**src/rtl/mem_arb_pkg.sv**
```systemverilog
// Shared types for the SRAM port arbiter: default sizes, port index, arbiter state, lock counter width.
// Pure declarations, no logic.
package mem_arb_pkg;

  localparam int unsigned DefNumPorts  = 2;
  localparam int unsigned DefAddrWidth = 13;
  localparam int unsigned DefDataWidth = 64;
  localparam int unsigned DefMaxLock   = 16;
  localparam int unsigned PortIdxWidth = $clog2(DefNumPorts);

  typedef logic [PortIdxWidth-1:0] port_idx_t;

  typedef enum logic {
    ARB,
    LOCKED
  } state_e;

  // Counter must hold MaxLock itself, not just MaxLock-1.
  function automatic int unsigned lock_cnt_width(input int unsigned max_lock);
    return $clog2(max_lock + 1);
  endfunction

endpackage

```
**src/rtl/sram_port_arbiter_if.sv**
```systemverilog
// Requester-side mem bus of the SRAM port arbiter, one lane per port.
// Grant is same-cycle; rvalid/rdata arrive one cycle after the grant.
interface sram_port_arbiter_if
  import mem_arb_pkg::*;
#(
  parameter int unsigned NumPorts  = DefNumPorts,
  parameter int unsigned AddrWidth = DefAddrWidth,
  parameter int unsigned DataWidth = DefDataWidth
);

  logic [NumPorts-1:0]                  req;
  logic [NumPorts-1:0]                  lock;
  logic [NumPorts-1:0][AddrWidth-1:0]   addr;
  logic [NumPorts-1:0]                  we;
  logic [NumPorts-1:0][DataWidth-1:0]   wdata;
  logic [NumPorts-1:0][DataWidth/8-1:0] be;
  logic [NumPorts-1:0]                  gnt;
  logic [NumPorts-1:0]                  rvalid;
  logic [DataWidth-1:0]                 rdata;

  modport master (output req, lock, addr, we, wdata, be, input gnt, rvalid, rdata);
  modport slave  (input req, lock, addr, we, wdata, be, output gnt, rvalid, rdata);

endinterface

```
**src/rtl/sram_rr_picker.sv**
```systemverilog
// Combinational round-robin pick: first requester at or after ptr_i, wrapping modulo NumPorts.
// Zero latency; never stalls.
module sram_rr_picker #(
  parameter  int unsigned NumPorts = 2,
  localparam int unsigned IdxW     = $clog2(NumPorts)
) (
  input  logic [NumPorts-1:0] req_i,
  input  logic [IdxW-1:0]     ptr_i,
  output logic [NumPorts-1:0] gnt_o,
  output logic [IdxW-1:0]     idx_o,
  output logic                vld_o
);

  always_comb begin
    int unsigned p;
    logic [IdxW-1:0] pi;
    p     = 0;
    pi    = '0;
    gnt_o = '0;
    idx_o = '0;
    vld_o = 1'b0;
    for (int unsigned k = 0; k < NumPorts; k++) begin
      p  = (32'(ptr_i) + k) % NumPorts;
      pi = IdxW'(p);
      if (!vld_o && req_i[pi]) begin
        vld_o     = 1'b1;
        gnt_o[pi] = 1'b1;
        idx_o     = pi;
      end
    end
  end

endmodule

```
**src/rtl/sram_port_arbiter.sv**
```systemverilog
// Round-robin share of one single-port SRAM between NumPorts requesters, with bounded ownership lock.
// Grant same cycle as req, rvalid one cycle later to the issuing port; losers simply hold req.
module sram_port_arbiter
  import mem_arb_pkg::*;
#(
  parameter int unsigned NumPorts  = DefNumPorts,
  parameter int unsigned AddrWidth = DefAddrWidth,
  parameter int unsigned DataWidth = DefDataWidth,
  parameter int unsigned MaxLock   = DefMaxLock
) (
  input  logic                   clk_i,
  input  logic                   rst_ni,
  sram_port_arbiter_if.slave     bus,
  output logic                   sram_req_o,
  output logic                   sram_we_o,
  output logic [AddrWidth-1:0]   sram_addr_o,
  output logic [DataWidth-1:0]   sram_wdata_o,
  output logic [DataWidth/8-1:0] sram_be_o,
  input  logic [DataWidth-1:0]   sram_rdata_i
);

  localparam int unsigned IdxW = $clog2(NumPorts);
  localparam int unsigned CntW = lock_cnt_width(MaxLock);

  state_e              state_q;
  logic [IdxW-1:0]     owner_q, ptr_q, gnt_idx, pick_idx, next_ptr;
  logic [CntW-1:0]     cnt_q, streak;
  logic [NumPorts-1:0] pick_gnt, gnt, rvalid_q;
  logic                pick_vld, owner_hold, gnt_vld, keep_lock;

  sram_rr_picker #(.NumPorts(NumPorts)) u_picker (
    .req_i (bus.req),
    .ptr_i (ptr_q),
    .gnt_o (pick_gnt),
    .idx_o (pick_idx),
    .vld_o (pick_vld)
  );

  // A locked owner that still requests overrides the rotation; otherwise fall straight to the picker.
  assign owner_hold = (state_q == LOCKED) && bus.req[owner_q];

  always_comb begin
    gnt     = pick_gnt;
    gnt_idx = pick_idx;
    gnt_vld = pick_vld;
    if (owner_hold) begin
      gnt          = '0;
      gnt[owner_q] = 1'b1;
      gnt_idx      = owner_q;
      gnt_vld      = 1'b1;
    end
  end

  assign streak    = owner_hold ? cnt_q + CntW'(1) : CntW'(1);
  assign keep_lock = bus.lock[gnt_idx] && (streak < CntW'(MaxLock));
  assign next_ptr  = (gnt_idx == IdxW'(NumPorts - 1)) ? '0 : gnt_idx + IdxW'(1);

  always_ff @(posedge clk_i or negedge rst_ni) begin
    if (!rst_ni) begin
      state_q  <= ARB;
      owner_q  <= '0;
      cnt_q    <= '0;
      ptr_q    <= '0;
      rvalid_q <= '0;
    end else begin
      rvalid_q <= gnt;
      if (gnt_vld) begin
        // Pointer always moves past the winner, so a forced release skips the old owner.
        ptr_q <= next_ptr;
        if (keep_lock) begin
          state_q <= LOCKED;
          owner_q <= gnt_idx;
          cnt_q   <= streak;
        end else begin
          state_q <= ARB;
          cnt_q   <= '0;
        end
      end else begin
        state_q <= ARB;
        cnt_q   <= '0;
      end
    end
  end

  assign bus.gnt      = gnt;
  assign bus.rvalid   = rvalid_q;
  assign bus.rdata    = sram_rdata_i;
  assign sram_req_o   = gnt_vld;
  assign sram_we_o    = gnt_vld & bus.we[gnt_idx];
  assign sram_addr_o  = gnt_vld ? bus.addr[gnt_idx]  : '0;
  assign sram_wdata_o = gnt_vld ? bus.wdata[gnt_idx] : '0;
  assign sram_be_o    = gnt_vld ? bus.be[gnt_idx]    : '0;

endmodule

```
**src/flat_wrapper.sv**
```systemverilog
// flat-port wrapper written by rule: the top's interface ports become plain ports
module sram_port_arbiter_flat import mem_arb_pkg::*;
#(
  parameter int unsigned NumPorts  = DefNumPorts,
  parameter int unsigned AddrWidth = DefAddrWidth,
  parameter int unsigned DataWidth = DefDataWidth,
  parameter int unsigned MaxLock   = DefMaxLock
)
  (clk_i, rst_ni, sram_req_o, sram_we_o, sram_addr_o, sram_wdata_o, sram_be_o, sram_rdata_i, bus_req, bus_lock, bus_addr, bus_we, bus_wdata, bus_be, bus_gnt, bus_rvalid, bus_rdata);
  sram_port_arbiter_if #(.NumPorts(NumPorts), .AddrWidth(AddrWidth), .DataWidth(DataWidth)) bus_i ();
  input  logic clk_i;
  input  logic rst_ni;
  output logic sram_req_o;
  output logic sram_we_o;
  output logic [AddrWidth-1:0] sram_addr_o;
  output logic [DataWidth-1:0] sram_wdata_o;
  output logic [DataWidth/8-1:0] sram_be_o;
  input  logic [DataWidth-1:0] sram_rdata_i;
  input wire logic [$bits(bus_i.req)-1:0] bus_req;
  input wire logic [$bits(bus_i.lock)-1:0] bus_lock;
  input wire logic [$bits(bus_i.addr)-1:0] bus_addr;
  input wire logic [$bits(bus_i.we)-1:0] bus_we;
  input wire logic [$bits(bus_i.wdata)-1:0] bus_wdata;
  input wire logic [$bits(bus_i.be)-1:0] bus_be;
  output wire logic [$bits(bus_i.gnt)-1:0] bus_gnt;
  output wire logic [$bits(bus_i.rvalid)-1:0] bus_rvalid;
  output wire logic [$bits(bus_i.rdata)-1:0] bus_rdata;
  assign bus_i.req = bus_req;
  assign bus_i.lock = bus_lock;
  assign bus_i.addr = bus_addr;
  assign bus_i.we = bus_we;
  assign bus_i.wdata = bus_wdata;
  assign bus_i.be = bus_be;
  assign bus_gnt = bus_i.gnt;
  assign bus_rvalid = bus_i.rvalid;
  assign bus_rdata = bus_i.rdata;
  sram_port_arbiter #(.NumPorts(NumPorts), .AddrWidth(AddrWidth), .DataWidth(DataWidth), .MaxLock(MaxLock)) u_core (.clk_i(clk_i), .rst_ni(rst_ni), .bus(bus_i), .sram_req_o(sram_req_o), .sram_we_o(sram_we_o), .sram_addr_o(sram_addr_o), .sram_wdata_o(sram_wdata_o), .sram_be_o(sram_be_o), .sram_rdata_i(sram_rdata_i));
endmodule
```
**config.mk**
```make
export PLATFORM = ihp-sg13g2
export DESIGN_NAME = sram_port_arbiter_flat
export DESIGN_NICKNAME = d
export VERILOG_FILES = /design/src/rtl/mem_arb_pkg.sv /design/src/rtl/sram_port_arbiter_if.sv /design/src/rtl/sram_rr_picker.sv /design/src/rtl/sram_port_arbiter.sv /design/src/flat_wrapper.sv
export SDC_FILE = /design/constraint.sdc
export NUM_CORES = 1
export LEC_CHECK = 0
export BUFFER_PORTS_ARGS = -buffer_cell sg13g2_buf_2
export CELL_PAD_IN_SITES_DETAIL_PLACEMENT = 1
export CELL_PAD_IN_SITES_GLOBAL_PLACEMENT = 1
export CORE_UTILIZATION = 19
export DETAILED_ROUTE_END_ITERATION = 8
export GPL_TIMING_DRIVEN = 0
export PLACE_DENSITY = 0.87
export SLEW_MARGIN = 20
export SYNTH_ARGS = -nofsm -noshare
export SYNTH_HDL_FRONTEND = slang
export SYNTH_SLANG_ARGS = --single-unit
```
**constraint.sdc**
```tcl
create_clock -name clk_i -period 3.1 [get_ports clk_i]
set_input_delay 0.31 -clock clk_i [delete_from_list [all_inputs] [get_ports clk_i]]
set_output_delay 0.31 -clock clk_i [all_outputs]
set_load 0.01 [all_outputs]
```
**ihp-sg13g2_excerpts/config.mk**
```make
# Excerpt of ihp-sg13g2/config.mk
# A value set with ?= is a default, which the design's own settings replace.
export DONT_USE_CELLS += \
sg13g2_lgcp_1 \
sg13g2_sighold \
sg13g2_slgcp_1 \
sg13g2_dfrbp_2
export CORE_MARGIN ?= 17.5
export PLACE_DENSITY ?= 0.65
export MIN_ROUTING_LAYER    ?= Metal2
export MAX_ROUTING_LAYER    ?= Metal5
```
**ihp-sg13g2_excerpts/tech.lef**
```lef
# Excerpt of ihp-sg13g2/lef/sg13g2_tech.lef
LAYER Metal1
  TYPE ROUTING ;
  DIRECTION HORIZONTAL ;
  PITCH 0.42 ;
  WIDTH 0.16 ;
END Metal1
LAYER Metal2
  TYPE ROUTING ;
  DIRECTION VERTICAL ;
  PITCH 0.48 ;
  WIDTH 0.20 ;
END Metal2
LAYER Metal3
  TYPE ROUTING ;
  DIRECTION HORIZONTAL ;
  PITCH 0.42 ;
  WIDTH 0.20 ;
END Metal3
LAYER Metal4
  TYPE ROUTING ;
  DIRECTION VERTICAL ;
  PITCH 0.48 ;
  WIDTH 0.20 ;
END Metal4
LAYER Metal5
  TYPE ROUTING ;
  DIRECTION HORIZONTAL ;
  PITCH 0.42 ;
  WIDTH 0.20 ;
END Metal5
# Excerpt of ihp-sg13g2/lef/sg13g2_stdcell.lef
SITE CoreSite
  CLASS CORE ;
  SIZE 0.48 BY 3.78 ;
END CoreSite
```
**ihp-sg13g2_excerpts/setRC.tcl**
```tcl
# Excerpt of ihp-sg13g2/setRC.tcl
# Resistance in kohm and capacitance in pF, per um of wire. Final timing uses extracted values instead.
set_layer_rc -layer Metal2 -resistance 2.53519E-03 -capacitance 1.69121E-04
set_layer_rc -layer Metal3 -resistance 1.54329E-03 -capacitance 1.82832E-04
set_layer_rc -layer Metal4 -resistance 6.31424E-04 -capacitance 1.66454E-04
set_layer_rc -layer Metal5 -resistance 6.84051E-04 -capacitance 8.57431E-05
set_wire_rc -signal -resistance 2.07259E-03 -capacitance 1.73072E-04
set_wire_rc -clock -resistance 2.48603E-03 -capacitance 1.44812E-04
```
**ihp-sg13g2_excerpts/cells.lib**
```liberty
/* Excerpt of the cell library that the flow read, with its values unchanged. Cells: for some kinds
   of gate, the type with the most instances after synthesis. It also covers part of the worst setup
   path after synthesis. Some of that path's arcs have their delay table, in full. Other cells,
   attributes and tables are omitted. */
/* ihp-sg13g2/lib/sg13g2_stdcell_typ_1p20V_25C.lib */
library (sg13g2_stdcell_typ_1p20V_25C) {
  delay_model : table_lookup;
  capacitive_load_unit (1,pf);
  leakage_power_unit : "1pW";
  time_unit : "1ns";
  voltage_unit : "1V";
  nom_temperature : 25;
  nom_voltage : 1.2;
  operating_conditions (sg13g2_stdcell_typ_1p20V_25C) {
    process : 1;
    temperature : 25;
    voltage : 1.2;
  }
  lu_table_template (TIMING_DELAY_7x7ds1) {
    variable_1 : input_net_transition;
    variable_2 : total_output_net_capacitance;
  }
  cell (sg13g2_buf_1) {
    area : 7.2576;
    cell_leakage_power : 110.317;
    pin (X) {
      direction : "output";
      function : "A";
    }
    pin (A) {
      direction : "input";
      capacitance : 0.00226339;
    }
  }
  cell (sg13g2_buf_2) {
    area : 9.072;
    pin (X) {
      direction : "output";
      function : "A";
      timing () {
        related_pin : "A";
        timing_sense : positive_unate;
        timing_type : combinational;
        cell_rise (TIMING_DELAY_7x7ds1) {
          index_1 ("0.0186, 0.0966, 0.174, 0.3294, 0.6408, 1.263, 2.5074");
          index_2 ("0.001, 0.0468, 0.078, 0.1296, 0.216, 0.36, 0.6");
          values ( \
            "0.0560683, 0.126202, 0.169967, 0.241918, 0.362315, 0.562233, 0.895548", \
            "0.0935084, 0.164723, 0.20844, 0.280341, 0.400506, 0.601202, 0.934418", \
            "0.117733, 0.190429, 0.234213, 0.306203, 0.42641, 0.626761, 0.960431", \
            "0.152792, 0.229717, 0.272788, 0.344359, 0.46425, 0.664215, 0.997503", \
            "0.200937, 0.287749, 0.330368, 0.401223, 0.520785, 0.719891, 1.05289", \
            "0.26609, 0.368462, 0.411913, 0.48229, 0.601108, 0.800279, 1.13212", \
            "0.354724, 0.48041, 0.528316, 0.600564, 0.719995, 0.917843, 1.24889" \
          );
        }
      }
    }
    pin (A) {
      direction : "input";
      capacitance : 0.00261926;
    }
  }
  cell (sg13g2_inv_1) {
    area : 5.4432;
    cell_leakage_power : 63.0032;
    pin (Y) {
      direction : "output";
      function : "!(A)";
    }
    pin (A) {
      direction : "input";
      capacitance : 0.00286745;
    }
  }
  cell (sg13g2_nand3_1) {
    area : 9.072;
    cell_leakage_power : 87.1848;
    pin (Y) {
      direction : "output";
      function : "!(A*B*C)";
      timing () {
        related_pin : "C";
        timing_sense : negative_unate;
        timing_type : combinational;
        cell_fall (TIMING_DELAY_7x7ds1) {
          index_1 ("0.0186, 0.0966, 0.174, 0.3294, 0.6408, 1.263, 2.5074");
          index_2 ("0.001, 0.0234, 0.039, 0.0648, 0.108, 0.18, 0.3");
          values ( \
            "0.0571511, 0.192513, 0.285443, 0.439264, 0.696317, 1.12471, 1.839", \
            "0.0828929, 0.223763, 0.317191, 0.471129, 0.728545, 1.15743, 1.87152", \
            "0.099889, 0.250183, 0.344842, 0.499122, 0.756678, 1.18554, 1.8998", \
            "0.123249, 0.295429, 0.395541, 0.55316, 0.811579, 1.24064, 1.95658", \
            "0.153729, 0.37037, 0.482429, 0.65214, 0.919915, 1.35218, 2.06685", \
            "0.191117, 0.4857, 0.621321, 0.817591, 1.11162, 1.56554, 2.29138", \
            "0.248953, 0.650458, 0.832689, 1.07665, 1.42319, 1.93123, 2.70611" \
          );
        }
      }
    }
    pin (A) {
      direction : "input";
      capacitance : 0.00287977;
    }
    pin (B) {
      direction : "input";
      capacitance : 0.00300949;
    }
    pin (C) {
      direction : "input";
      capacitance : 0.00297917;
    }
  }
  cell (sg13g2_o21ai_1) {
    area : 9.072;
    cell_leakage_power : 126.64;
    pin (Y) {
      direction : "output";
      function : "!((A1+A2)*B1)";
    }
    pin (A1) {
      direction : "input";
      capacitance : 0.00337155;
    }
    pin (A2) {
      direction : "input";
      capacitance : 0.0033406;
    }
    pin (B1) {
      direction : "input";
      capacitance : 0.00320963;
    }
  }
}
```
After elaboration in Yosys (flattened, before gate mapping). Cells that the tools add are included.

Bitwise logic cells: 2. Muxes and demuxes: 40. Reduce and logical (&&, ||, !) cells: 8. $lt $le $gt $ge: 8. Add/subtract/negate cells: 3.

Operators with widths (count): $mux 64 (3); $mux 13 (3); $mux 8 (3); $mux 1 (22); $mux 5 (3); $lt 1x2->1 const B (4); $logic_and 1x1->1 (6); $mux 2 (3); $add 5x1->5 const B (1); $lt 5x5->1 const B (1); $demux 1 s1 (3); $ge 1x1->1 const B (3); $add 1x1->1 const B (2); $or 2x2->2 (1); $reduce_and 2->1 (1); $and 1x1->1 (1); $logic_not 1->1 (1).

Bits in registers: 10. Logic and storage cells: 66. Input bits: 242. Output and inout port bits: 155.

Logic depth before layout (Yosys ltp).
Word-level depth: 12. Depth in mapped cells: 7. Mapped depth without buffers: 4.

Cells and area by module. From an unflattened synthesis, not the netlist that was laid out.

Cells, all modules: 306. Area total of the unflattened synthesis: 4035.2 sq um.

By module, submodules not included: sram_port_arbiter (area each 3986.2 sq um, cells an instance 300, seq. area each 440.9 sq um, instances 1); sram_rr_picker (area each 49.0 sq um, cells an instance 6, seq. area each 0.0 sq um, instances 1).

Worst setup path after synthesis. No wires, ideal clock.

Path type: in2out. From: in bus_req[0]. To: out sram_addr_o[0]. Stages on the path: 6. Slack: 1.880 ns. Required time: 2.790 ns. Arrival time: 0.910 ns. Cells stage by stage: or2_1 -> buf_1 -> buf_2 -> buf_1 -> nand3_1 -> o21ai_1.

Word-level cells in the longest chain between the ends: 10.

Ends and longest elaborated chain: start: declaration (RTL line flat_wrapper.sv:19) `input wire logic [$bits(bus_i.req)-1:0] bus_req;`; $mux 1 (not written as such) (2 in a row) (RTL line sram_rr_picker.sv:25) `if (!vld_o && req_i[pi]) begin`; $mux 1 (RTL line sram_rr_picker.sv:25); $logic_not 1->1 (RTL line sram_rr_picker.sv:25); $logic_and 1x1->1 (RTL line sram_rr_picker.sv:25); $mux 1 (RTL line sram_rr_picker.sv:25); $mux 1 (RTL line sram_port_arbiter.sv:46) `if (owner_hold) begin`; $mux 13 (not written as such) (2 in a row) (RTL line sram_port_arbiter.sv:90) `assign sram_addr_o = gnt_vld ? bus.addr[gnt_idx] : '0;`; $mux 13 * (RTL line sram_port_arbiter.sv:90); end: declaration (RTL line flat_wrapper.sv:15) `output logic [AddrWidth-1:0] sram_addr_o;`.

Mark *: on every way between the ends. The rest lies on a longest branch, timed or not. The select of a mux whose other input is x is not followed.

Worst setup path in the final report.
From: reg u_core.state_q. To: out sram_wdata_o[45].

Word-level cells in the longest chain between the ends: 5.

Ends and longest elaborated chain: start: declaration (RTL line sram_port_arbiter.sv:25) `state_e state_q;`; start signal: assignment (RTL line sram_port_arbiter.sv:60) `state_q <= ARB;`; start signal: assignment (RTL line sram_port_arbiter.sv:71) `state_q <= LOCKED;`; start signal: assignment (RTL line sram_port_arbiter.sv:75) `state_q <= ARB;`; $logic_and 1x1->1 * (RTL line sram_port_arbiter.sv:40) `assign owner_hold = (state_q == LOCKED) && bus.req[owner_q];`; $mux 1 (RTL line sram_port_arbiter.sv:46); $mux 64 (not written as such) (2 in a row) (RTL line sram_port_arbiter.sv:91) `assign sram_wdata_o = gnt_vld ? bus.wdata[gnt_idx] : '0;`; $mux 64 * (RTL line sram_port_arbiter.sv:91); end: declaration (RTL line flat_wrapper.sv:16) `output logic [DataWidth-1:0] sram_wdata_o;`.

Marks and branches as above.

The excerpt's cells in the synthesized netlist.
Cells by type: o21ai_1 (count 90, area 816.5 sq um); inv_1 (count 90, area 489.9 sq um); nand3_1 (count 89, area 807.4 sq um); buf_1 (count 75, area 544.3 sq um); buf_2 (count 12, area 108.9 sq um); types not in the excerpt (12) (count 44, area 901.7 sq um); all cells (count 400, area 3668.7 sq um).

Cell delays on the worst setup path before layout. No wires, ideal clock.

Path type: in2out. Input arrival: 0.3100 ns.

Arcs: or2_1 (pins A to X, edge in and out rise to rise, input transition 0.0000 ns, fanout 1, load capacitance 0.0023 pF, arc delay 0.0513 ns); buf_1 (pins A to X, edge in and out rise to rise, input transition 0.0200 ns, fanout 6, load capacitance 0.0141 pF, arc delay 0.0888 ns); buf_2 (pins A to X, edge in and out rise to rise, input transition 0.0669 ns, fanout 10, load capacitance 0.0286 pF, arc delay 0.1219 ns); buf_1 (pins A to X, edge in and out rise to rise, input transition 0.0697 ns, fanout 10, load capacitance 0.0310 pF, arc delay 0.1588 ns); nand3_1 (pins C to Y, edge in and out rise to fall, input transition 0.1345 ns, fanout 1, load capacitance 0.0031 pF, arc delay 0.1050 ns); o21ai_1 (pins B1 to Y, edge in and out fall to rise, input transition 0.0593 ns, fanout 1, load capacitance 0.0100 pF, arc delay 0.0740 ns).

Arrival time: 0.9097 ns. Required time: 2.7900 ns. Slack: 1.8803 ns.

==> results_dict.tcl <==
set metrics [dict create \
    p_seq_share_pct 24.1 \
    synthesis.instances 400 \
    cts-resized-gates 0 \
    antenna_found_initial 0 \
    vias 3581 \
    status "finished clean" \
    syn_area_per_cell_um2 9.172 \
    hpwl_mm 20.59 \
    leakagePower_nw 699.5 \
    crit_fanout 8 \
    p_total_w 0.0007164 \
    wl_per_cell_um 29.33 \
    synth_area_leader_cell "o21ai_1" \
    fmax_ghz 0.4508 \
    grt_pass1_vias 3872 \
    cts.sinks 9 \
    final-hold-violation-count 0 \
    cts_tree "done" \
    drt_wl_total_mm 22.44 \
    synth_top_area_share_pct 22.26 \
    route.detailed.drc 0 \
    synth_warnings 1 \
    grt_overflow_total 0 \
    clkLatencyLatePin_ns 0.17 \
    r2r_setup_slack_ns 1.79 \
    power_density_nw_per_um2 103.2 \
    slew_viol_final 0 \
    vias_per_cell 4.681 \
    place_area_um2 6891 \
    fin_area_um2 6940 \
    worst_pin_slew_ns 0.4067 \
    nWellTaps 0 \
    h-tree-depth 1 \
    die_x_um 174.0 \
    cts_root_buf "buf_4" \
    grt_first_pass_wirelength_mm 31.61 \
    slowest_stage "buf_1" \
    drt_pass1_iterations 6 \
    fin_nets 1008 \
    fin_worst_skew_ns 0.002662 \
    io-pin-count 397 \
    final_cell_mix "buf_2, buf_1, inv_1, o21ai_1, nand3_1" \
    ys_ff_latch 9 \
    drv_cap 0 \
    synth.area.top_cells "o21ai_1, nand3_1, buf_1" \
    cts_setup_buffers 0 \
    row_count 36 \
    start_util_pct 19.50 \
    tns_ns 0 \
    min_period_ns 2.218 \
    layout_commonest_cell "buf_2" \
    dieArea_um2 30260 \
    clkSlewWorstSetupHoldPaths_ns 0.04 \
    rr_worst_depth 7 \
    hold_buffers 0 \
    grt_usage_pct 9.378 \
    p_switching_w 0.0002752 \
    p_comb_share_pct 66.7 \
    drive_gt1_share_pct 46.67 \
    drv_fanout 0 \
    cp_num_cells 10 \
    slew_headroom_pct 83.78 \
    hold_class "in -> async" \
    coreArea_um2 18810 \
    yosysUniqueCellTypes 17 \
    endpoint_kind "output port" \
    pwr-share-clk_pct 9.2 \
    cp-start-kind "register" \
    cts_buffers 3 \
    grt_max_degree 9 \
    numPortBuffers 332 \
    cp_top_family "buffers and inverters" \
    critPathBufInv 6 \
    syn-num-nets 642 \
    cp_data_required_time_ns 2.79 \
    rsz0062_at_grt "no" \
    clockBufferDepth 2 \
    area_growth_pct 89.17 \
    vdd_ir_drop_max_mv 0.9284 \
    max_stage_delay_ns 0.33 \
    gp_congestion 0.6397 \
    setup_viol_count_final 0 \
    final.period_utilization_pct 71.56 \
    syn_area_um2 3669 \
    p_sw_share_pct 38.41 \
    postRouteAntennaNets 0 \
    ys_seq_area_share_pct 12.02 \
    crit_chain "mux2_1, o21ai_1, buf_2, buf_8, buf_1, buf_8, buf_1, nand3_1, o21ai_1, buf_2" \
    crit_type "reg -> out" \
    critPathArrivalTime_ns 1.91 \
    p_int_w 0.0004405 \
    antenna_cells 0 \
    fp.dieH_um 174.0 \
    first_iter_violations 199 \
]
==> registers in the layout, indices dropped and copies added (netlist names) <==
register and count:
u_core.owner_q 1, u_core.cnt_q 4, u_core.state_q 1, u_core.bus.rvalid 2
u_core.ptr_q 1
==> cells in the mapped netlist <==
library cell,instances
a21o_1,1
buf_2,12
nand3_1,89
o21ai_1,90
buf_1,75
nor2_1,4
nand2_1,6
or2_1,3
nor3_2,1
and2_1,2
inv_1,90
mux2_1,2
dfrbpq_1,9
a21oi_1,4
nand2b_1,2
a22oi_1,1
buf_8,9
==> worst paths after layout <==
kind / from / end
min: rst_ni / u_core.ptr_q
min in group clk_i: u_core.cnt_q[0] / u_core.cnt_q[0]
max reg2reg: u_core.state_q / u_core.bus.rvalid[0]
max: u_core.state_q / sram_wdata_o[45]
max in group asynchronous: rst_ni / u_core.bus.rvalid[1]
min reg2reg: u_core.cnt_q[0] / u_core.cnt_q[0]
==> kinds of logic after synthesis <==
kind of cell	count (synthesis)	synth area share, %
simple gates	107	26.16
mux	2	0.9891
buf+inv	186	36.94
flops	9	12.02
compound gates	96	23.89
==> metal layers <==
layer | vias up | part of all wire [%] | routed length [µm] | track usage (%)
Metal3 | 25 | 47 | 10560 | 15.52
Metal4 | 0 | 0.77 | 173 | 0
Metal5 | - | 0 | 0 | 0
Metal1 | 1948 | - | - | -
Metal2 | 1608 | 52 | 11710 | 22.77
==> per-stage QoR <==
stage               std cells  setup slack [ns]  hold WS, ns  utilization, %
floorplan                 400             1.880       0.2722               -
global placement          732             1.371       0.2926           35.51
detailed placement        761            0.9500       0.3094           36.63
CTS                       765            0.8402       0.3051           36.89
global route              765            0.6887       0.3034           36.89
finish                    765            0.8818       0.3072           36.89
==> worst reg2reg max path: cells and delay by family, from the launching register on <==
kind / cells / stage delay, ns
buffers and inverters: 4 / 0.56
flip-flops: 1 / 0.21
multiplexers: 1 / 0.20
AO/OA/AOI/OAI: 1 / 0.11
AND/OR/NAND/NOR: 1 / 0.09
==> power groups by stage <==
stage | Clock [W] | Combinational [W] | Sequential [W]
after floorplan | 0 | 0.000213 | 0.000173
after global placement | 0 | 0.000457 | 0.000173
after detailed placement | 0 | 0.000481 | 0.000174
after CTS | 0.0000666 | 0.000483 | 0.000173
after global routing | 0.0000708 | 0.000521 | 0.000173
final | 0.0000659 | 0.000478 | 0.000173
==> area by class of cell <==
type                       count  area, µm²
fill                        1613      11870
clock inverter                 1      5.443
buffer                        96      865.5
inverter                      90      489.9
sequential                     9      440.9
multi-input combinational    205       1872
clock buffer                   3      43.55
timing repair buffer         361       3222
Note: power is estimated with default switching activity, not from simulation.
